===== config.mk =====
export PLATFORM = ihp-sg13g2
export DESIGN_NAME = memory_ext_mp
export DESIGN_NICKNAME = d
export VERILOG_FILES = /design/src/rtl/memory_ext_pkg.sv /design/src/rtl/memory_ext_rdpipe.sv /design/src/rtl/memory_ext_mp.sv
export SDC_FILE = /design/constraint.sdc
export NUM_CORES = 1
export LEC_CHECK = 0
export ABC_AREA = 0
export BUFFER_PORTS_ARGS = -buffer_cell sg13g2_buf_2
export CAP_MARGIN = 20
export CORE_MARGIN = 25
export CORE_UTILIZATION = 60
export DETAILED_ROUTE_END_ITERATION = 10
export PLACE_DENSITY = 0.9
export SLEW_MARGIN = 20
export SYNTH_ARGS = -nofsm -noshare
export SYNTH_HDL_FRONTEND = slang
export SYNTH_SLANG_ARGS = --single-unit

===== constraint.sdc =====
create_clock -name clk -period 1.35 [get_ports clk]
set_input_delay 0.2025 -clock clk [delete_from_list [all_inputs] [get_ports clk]]
set_output_delay 0.2025 -clock clk [all_outputs]
set_load 0.02 [all_outputs]

===== src/rtl/memory_ext_pkg.sv =====
// -----------------------------------------------------------------------------
// memory_ext_pkg
// Purpose : Shared constants and helpers for the multi-port memory block.
//           Holds the default parameter values, the legal ranges for
//           NUM_CH / RD_LAT, and the functions that locate a channel's slice
//           inside the packed address and data buses.
// Ports   : none (package)
// -----------------------------------------------------------------------------
package memory_ext_pkg;

  localparam int DEF_DMA_SIZE = 3;
  localparam int DEF_DMD_SIZE = 4;
  localparam int DEF_NUM_CH   = 2;
  localparam int DEF_RD_LAT   = 2;

  localparam int NUM_CH_MIN = 1;
  localparam int NUM_CH_MAX = 4;
  localparam int RD_LAT_MIN = 1;
  localparam int RD_LAT_MAX = 4;

  // Lowest bit of channel ch's address field in the packed address bus.
  function automatic int add_lo(input int ch, input int dma_size);
    return ch * dma_size;
  endfunction

  // Lowest bit of channel ch's data field in the packed data buses.
  function automatic int dat_lo(input int ch, input int dmd_size);
    return ch * dmd_size;
  endfunction

endpackage


===== src/rtl/memory_ext_rdpipe.sv =====
// -----------------------------------------------------------------------------
// memory_ext_rdpipe
// Purpose : Per-channel read-return pipeline, RD_LAT stages deep. Stage 0
//           captures the (write-first) array data at the issuing edge; the
//           last stage drives the channel's read data and valid pulse.
// Ports   : clk       - clock, all state on rising edge
//           rst_n     - asynchronous active-low reset (flushes all stages)
//           rd_req_i  - read issued this edge
//           rd_dat_i  - array data sampled for this read
//           rd_vld_o  - one-cycle pulse marking new read data
//           rd_dat_o  - read data, holds last value while rd_vld_o is low
// -----------------------------------------------------------------------------
module memory_ext_rdpipe #(
  parameter int RD_LAT = 2,
  parameter int DW     = 4
) (
  input  logic          clk,
  input  logic          rst_n,
  input  logic          rd_req_i,
  input  logic [DW-1:0] rd_dat_i,
  output logic          rd_vld_o,
  output logic [DW-1:0] rd_dat_o
);

  logic [RD_LAT-1:0] vld_q;
  logic [DW-1:0]     dat_q [RD_LAT];

  // Valid/data shift register; data stages only load when a valid token
  // moves into them, so the final stage holds the last returned value.
  always_ff @(posedge clk or negedge rst_n) begin
    if (!rst_n) begin
      vld_q <= '0;
      for (int k = 0; k < RD_LAT; k++) begin
        dat_q[k] <= '0;
      end
    end else begin
      vld_q[0] <= rd_req_i;
      if (rd_req_i) begin
        dat_q[0] <= rd_dat_i;
      end
      for (int k = 1; k < RD_LAT; k++) begin
        vld_q[k] <= vld_q[k-1];
        if (vld_q[k-1]) begin
          dat_q[k] <= dat_q[k-1];
        end
      end
    end
  end

  assign rd_vld_o = vld_q[RD_LAT-1];
  assign rd_dat_o = dat_q[RD_LAT-1];

endmodule


===== src/rtl/memory_ext_mp.sv =====
// -----------------------------------------------------------------------------
// memory_ext_mp
// Purpose : NUM_CH-port memory of 2**DMA_SIZE words x DMD_SIZE bits. Every
//           channel can issue one read or write per cycle. Writes commit at
//           the issuing edge; reads sample write-first at the issuing edge and
//           return after RD_LAT cycles. Same-edge writes to one address are
//           resolved to the lowest channel and flagged on dm_wr_coll.
// Ports   : clk        - clock
//           rst_n      - asynchronous active-low reset (array not reset)
//           ps_dm_cslt - per-channel chip select
//           ps_dm_wrb  - per-channel write(1)/read(0)
//           dg_dm_add  - packed addresses, channel c at [c*DMA_SIZE +: DMA_SIZE]
//           bc_dt      - packed write data, channel c at [c*DMD_SIZE +: DMD_SIZE]
//           dm_bc_dt   - packed registered read data
//           dm_rd_vld  - per-channel read-data valid pulse
//           dm_wr_coll - pulse: same-address multi-channel write last edge
// -----------------------------------------------------------------------------
module memory_ext_mp
  import memory_ext_pkg::*;
#(
  parameter int    DMA_SIZE  = DEF_DMA_SIZE,
  parameter int    DMD_SIZE  = DEF_DMD_SIZE,
  parameter int    NUM_CH    = DEF_NUM_CH,
  parameter int    RD_LAT    = DEF_RD_LAT,
  parameter string INIT_FILE = ""
) (
  input  logic                       clk,
  input  logic                       rst_n,
  input  logic [NUM_CH-1:0]          ps_dm_cslt,
  input  logic [NUM_CH-1:0]          ps_dm_wrb,
  input  logic [NUM_CH*DMA_SIZE-1:0] dg_dm_add,
  input  logic [NUM_CH*DMD_SIZE-1:0] bc_dt,
  output logic [NUM_CH*DMD_SIZE-1:0] dm_bc_dt,
  output logic [NUM_CH-1:0]          dm_rd_vld,
  output logic                       dm_wr_coll
);

  localparam int DEPTH = 2**DMA_SIZE;

  if ((NUM_CH < NUM_CH_MIN) || (NUM_CH > NUM_CH_MAX) ||
      (RD_LAT < RD_LAT_MIN) || (RD_LAT > RD_LAT_MAX)) begin : g_param_chk
    $error("memory_ext_mp: NUM_CH must be 1..4 and RD_LAT must be 1..4");
  end

  logic [DMD_SIZE-1:0] mem_q  [DEPTH];
  logic [DMA_SIZE-1:0] add_s  [NUM_CH];
  logic [DMD_SIZE-1:0] wdat_s [NUM_CH];
  logic [DMD_SIZE-1:0] rdat_s [NUM_CH];
  logic [NUM_CH-1:0]   wr_en_s;
  logic [NUM_CH-1:0]   rd_req_s;
  logic                coll_d;
  logic                coll_q;

  for (genvar c = 0; c < NUM_CH; c++) begin : g_ch
    assign add_s[c]    = dg_dm_add[add_lo(c, DMA_SIZE) +: DMA_SIZE];
    assign wdat_s[c]   = bc_dt[dat_lo(c, DMD_SIZE) +: DMD_SIZE];
    // Writes are suppressed in reset; reads are flushed by the pipe reset.
    assign wr_en_s[c]  = rst_n & ps_dm_cslt[c] & ps_dm_wrb[c];
    assign rd_req_s[c] = ps_dm_cslt[c] & ~ps_dm_wrb[c];

    memory_ext_rdpipe #(
      .RD_LAT (RD_LAT),
      .DW     (DMD_SIZE)
    ) u_rdpipe (
      .clk      (clk),
      .rst_n    (rst_n),
      .rd_req_i (rd_req_s[c]),
      .rd_dat_i (rdat_s[c]),
      .rd_vld_o (dm_rd_vld[c]),
      .rd_dat_o (dm_bc_dt[dat_lo(c, DMD_SIZE) +: DMD_SIZE])
    );
  end

  // Array write port: iterate high to low so the lowest channel's
  // non-blocking write lands last and wins a same-address conflict.
  always_ff @(posedge clk) begin
    for (int j = NUM_CH - 1; j >= 0; j--) begin
      if (wr_en_s[j]) begin
        mem_q[add_s[j]] <= wdat_s[j];
      end
    end
  end

  // Write-first read data: bypass same-edge writes, lowest channel wins.
  always_comb begin
    logic [DMD_SIZE-1:0] sel_v;
    for (int c = 0; c < NUM_CH; c++) begin
      sel_v = mem_q[add_s[c]];
      for (int j = NUM_CH - 1; j >= 0; j--) begin
        if (wr_en_s[j] && (add_s[j] == add_s[c])) begin
          sel_v = wdat_s[j];
        end else begin
          sel_v = sel_v;
        end
      end
      rdat_s[c] = sel_v;
    end
  end

  // Detect two or more channels writing the same address on this edge.
  always_comb begin
    coll_d = 1'b0;
    for (int i = 0; i < NUM_CH; i++) begin
      for (int j = i + 1; j < NUM_CH; j++) begin
        if (wr_en_s[i] && wr_en_s[j] && (add_s[i] == add_s[j])) begin
          coll_d = 1'b1;
        end else begin
          coll_d = coll_d;
        end
      end
    end
  end

  // Register the collision flag into a one-cycle pulse.
  always_ff @(posedge clk or negedge rst_n) begin
    if (!rst_n) begin
      coll_q <= 1'b0;
    end else begin
      coll_q <= coll_d;
    end
  end

  assign dm_wr_coll = coll_q;

endmodule

==> results.py <==
metrics = {
    "logic_synthesis": {
        "synth.largest_area_cell": "dfrbpq_1",
        "dominantRegCellSynth": "dfrbpq_1",
        "synth_seq_area_share": 0.453,
        "syn_inst_count": 337,
        "synth.top_cells.by_area": "dfrbpq_1 45%, mux2_1 12%, o21ai_1 5.9%",
        "synth-seq-cells": 53,
        "count_of_different_cell_masters_after_synthesis": 32,
        "post_synth_instance_area_sq_um": 5730,
        "yosys.area.top_type_share": 0.453,
        "ys.warnings.count": 1,
        "syn-mean-instance-area_sq_um": 17.0,
    },
    "worst_setup_path": {
        "critical_path.startpoint": "rst_n",
        "worst_path_largest_cell_delay_ns": 0.24,
        "cp.buffers_inverters": 3,
        "critical-path-top-cell-by-count": "a21oi_1",
        "cp-end-kind": "flop",
        "critical_path.slowest_cell": "nor3_2",
        "arrival_ns": 1.22,
        "r2r_start": "mem_q[6][3]",
        "cp_top_family": "simple AND/OR/NAND/NOR gates",
        "timing.critical_path.fanout_max": 8,
        "critical_path_class": "in -> reg",
        "setup.worst_path.start_class": "primary input",
        "sequence_of_cells_on_the_critical_path": "buf_2, buf_8, nand3_1, buf_1, nor3_2, nor2b_1, a21oi_1, a21oi_1",
        "worstPathRequired_ns": 1.46,
    },
    "floorplanning": {
        "top_level_ports": 31,
        "height_of_the_die_um": 148,
        "initial_core_util": 0.626,
        "core_region_area_sq_um": 9160,
        "num_tap_cells": 0,
        "die_area_sq_um": 21800,
        "die-width_um": 148,
        "rows": 25,
    },
    "timing": {
        "setup-violations-final": 0,
        "worst_slack_ns": 0.236,
        "drv_fanout": 0,
        "fin_skew_ns": 0.00725,
        "timing_max_transition_violations_final": 0,
        "post-route-period-util": 0.825,
        "period_minus_slack_ns": 1.11,
        "whs_ns": 0.135,
        "setup_total_negative_slack_ns": 0,
        "max_freq_mhz": 898,
        "setup_repair_after_global_routing_missed_its_margin": "no",
        "worst_pin_slew_ns": 0.280,
        "worst_slew_margin": 0.888,
        "final-hold-violation-count": 0,
    },
    "clock_network": {
        "worst_setup_hold_path_clk_slew_ns": 0.05,
        "worst_skew_pair.late_latency_ns": 0.23,
        "postCtsResizedCells": 0,
        "cts.repair_timing.setup_buffer_count": 0,
        "cts_tree": "built",
        "h_tree_lvls": 3,
        "maximum_number_of_buffers_from_clock_root_to_sink": 2,
        "cell_at_the_root_of_the_clock_tree": "buf_4",
        "numCtsBuffers": 9,
        "cts_hold_repair.buffers": 0,
        "clkSinkCount": 53,
    },
    "detailed_routing": {
        "routed_wl_um": 11000,
        "vias": 2669,
        "route.detailed.vias_per_inst": 6.43,
        "metal2_length_um": 5420,
        "first_iter_violations": 205,
        "dr.max_layer_used": "Metal5",
        "route.metal4.wl_um": 565,
        "wl_metal3_um": 4960,
        "drt_first_pass_iters": 4,
        "postRouteAntennaNets": 0,
        "wl_per_cell_um": 26.5,
        "drc_errors": 0,
    },
    "grt": {
        "global_route.usage.total": 0.0705,
        "first_global_vias": 2651,
        "grt_max_degree": 9,
        "grt_overflow": 0,
        "wire_length_of_the_first_global_routing_pass_um": 17400,
        "initial_antenna_violation_count": 0,
    },
    "final_layout": {
        "fill_cells": 416,
        "design_area_sq_um": 6410,
        "commonest_cells_after_routing_fill_and_taps_aside": "53 x dfrbpq_1, 37 x o21ai_1, 37 x mux2_1, 34 x a21oi_1, 34 x nand2_1",
        "drive_gt1_frac": 0.137,
        "antenna_cells_inserted": 0,
        "mostFrequentLayoutCell": "dfrbpq_1",
        "finish.net_count": 434,
        "syn2layout_area_growth_pct": 11.8,
        "stdcell_count": 415,
    },
    "power_and_ir_drop": {
        "power_report.internal_total_mw": 3.28,
        "cellLeakagePower_nw": 211,
        "net_switching_uw": 858,
        "share_comb_of_total_power": 0.188,
        "ir_drop_mv": 5.08,
        "switch_share": 0.207,
        "share_seq_of_total_power": 0.671,
        "clockPowerShare": 0.140,
        "powerDensity_nw_per_um2": 645,
    },
    "place": {
        "gpl.final_weighted_congestion": 0.524,
        "cells_after_dpl": 403,
        "port_buffer_count": 30,
        "hpwl_dp_um": 8900,
        "preCtsSetupSlack_ns": 0.0161,
        "placedInstanceArea_sq_um": 6260,
    },
    "worst_hold_path": {
        "hold_path.class": "in -> reg",
        "worst_hold_startpoint": "bc_dt[0]",
    },
    "run_status": {
        "outcome": "complete, no violations",
    },
    "run": {
        "drv.max_cap_violation_count": 0,
    },
}
## cell usage after synthesis, types with 4 or more instances
cell type,n
buf_1,21
nor2_2,6
inv_1,4
nand2_1,34
nor3_1,4
nor2_1,13
mux4_1,6
o21ai_1,37
nand3_1,7
buf_2,6
mux2_1,37
nand2b_1,5
a22oi_1,4
dfrbpq_1,53
nor2b_1,30
a221oi_1,4
nor3_2,5
a21oi_1,34
## worst register-to-register path, stage by stage, from the launching register on
cell and delay, ns:
dfrbpq_1 0.21, mux2_1 0.13, a221oi_1 0.12, a21oi_1 0.07, nor4_1 0.26, o21ai_1 0.11
## registers in the layout, indices dropped and copies added (netlist names)
register and flops:
g_ch.u_rdpipe.dat_q 8, dm_wr_coll 1, g_ch.u_rdpipe.rd_dat_o 8, mem_q 32, g_ch.u_rdpipe.vld_q 4
## per-stage QoR
step / power (mW) / util
6_report: 4.13 / 0.700
5_1_grt: 4.31 / 0.700
4_1_cts: 4.15 / 0.700
3_5_place_dp: 3.57 / 0.684
3_3_place_gp: 3.53 / 0.684
2_1_floorplan: 3.34 / -
## layer usage
layer | track usage | vias to the layer above
Metal5 | 0 | -
Metal4 | 0.00275 | 5
Metal3 | 0.113 | 88
Metal2 | 0.173 | 1225
Metal1 | - | 1351
## layout make-up
cell class                      count  area (sq um)  share of cell area
Tie cell                           32           232              0.0362
Clock inverter                      3          16.3             0.00255
Multi-Input combinational cell    248          2830               0.441
Timing Repair Buffer               66           588              0.0917
Sequential cell                    53          2600               0.405
Inverter                            4          21.8             0.00340
Clock buffer                        9           131              0.0204
## worst paths after layout
kind | slack, ns | end | cells after the start
max reg2reg | 0.32 | g_ch[1].u_rdpipe.dat_q[7] | 5
min | 0.14 | mem_q[6][0] | 3
max in group asynchronous | 0.90 | g_ch[1].u_rdpipe.dat_q[7] | 3
max | 0.24 | mem_q[4][0] | 8
min in group asynchronous | 0.24 | g_ch[0].u_rdpipe.rd_dat_o[2] | 2
min reg2reg | 0.28 | g_ch[0].u_rdpipe.vld_q[1] | 0
## power groups by stage
stage | Combinational (mW) | Sequential, mW | Clock [mW]
detailed placement | 0.770 | 2.80 | 0
finish | 0.779 | 2.78 | 0.580
CTS | 0.775 | 2.77 | 0.599
global route | 0.853 | 2.80 | 0.657
global placement | 0.745 | 2.78 | 0
floorplan | 0.623 | 2.72 | 0
## cells by family after synthesis
kind of cell    share of synthesized area
xor+xnor                           0.0101
buf+inv                            0.0532
other cells                       0.00127
simple gates                        0.191
flops                               0.453
compound gates                      0.134
mux                                 0.157
Note: power is estimated with default switching activity, not from simulation.
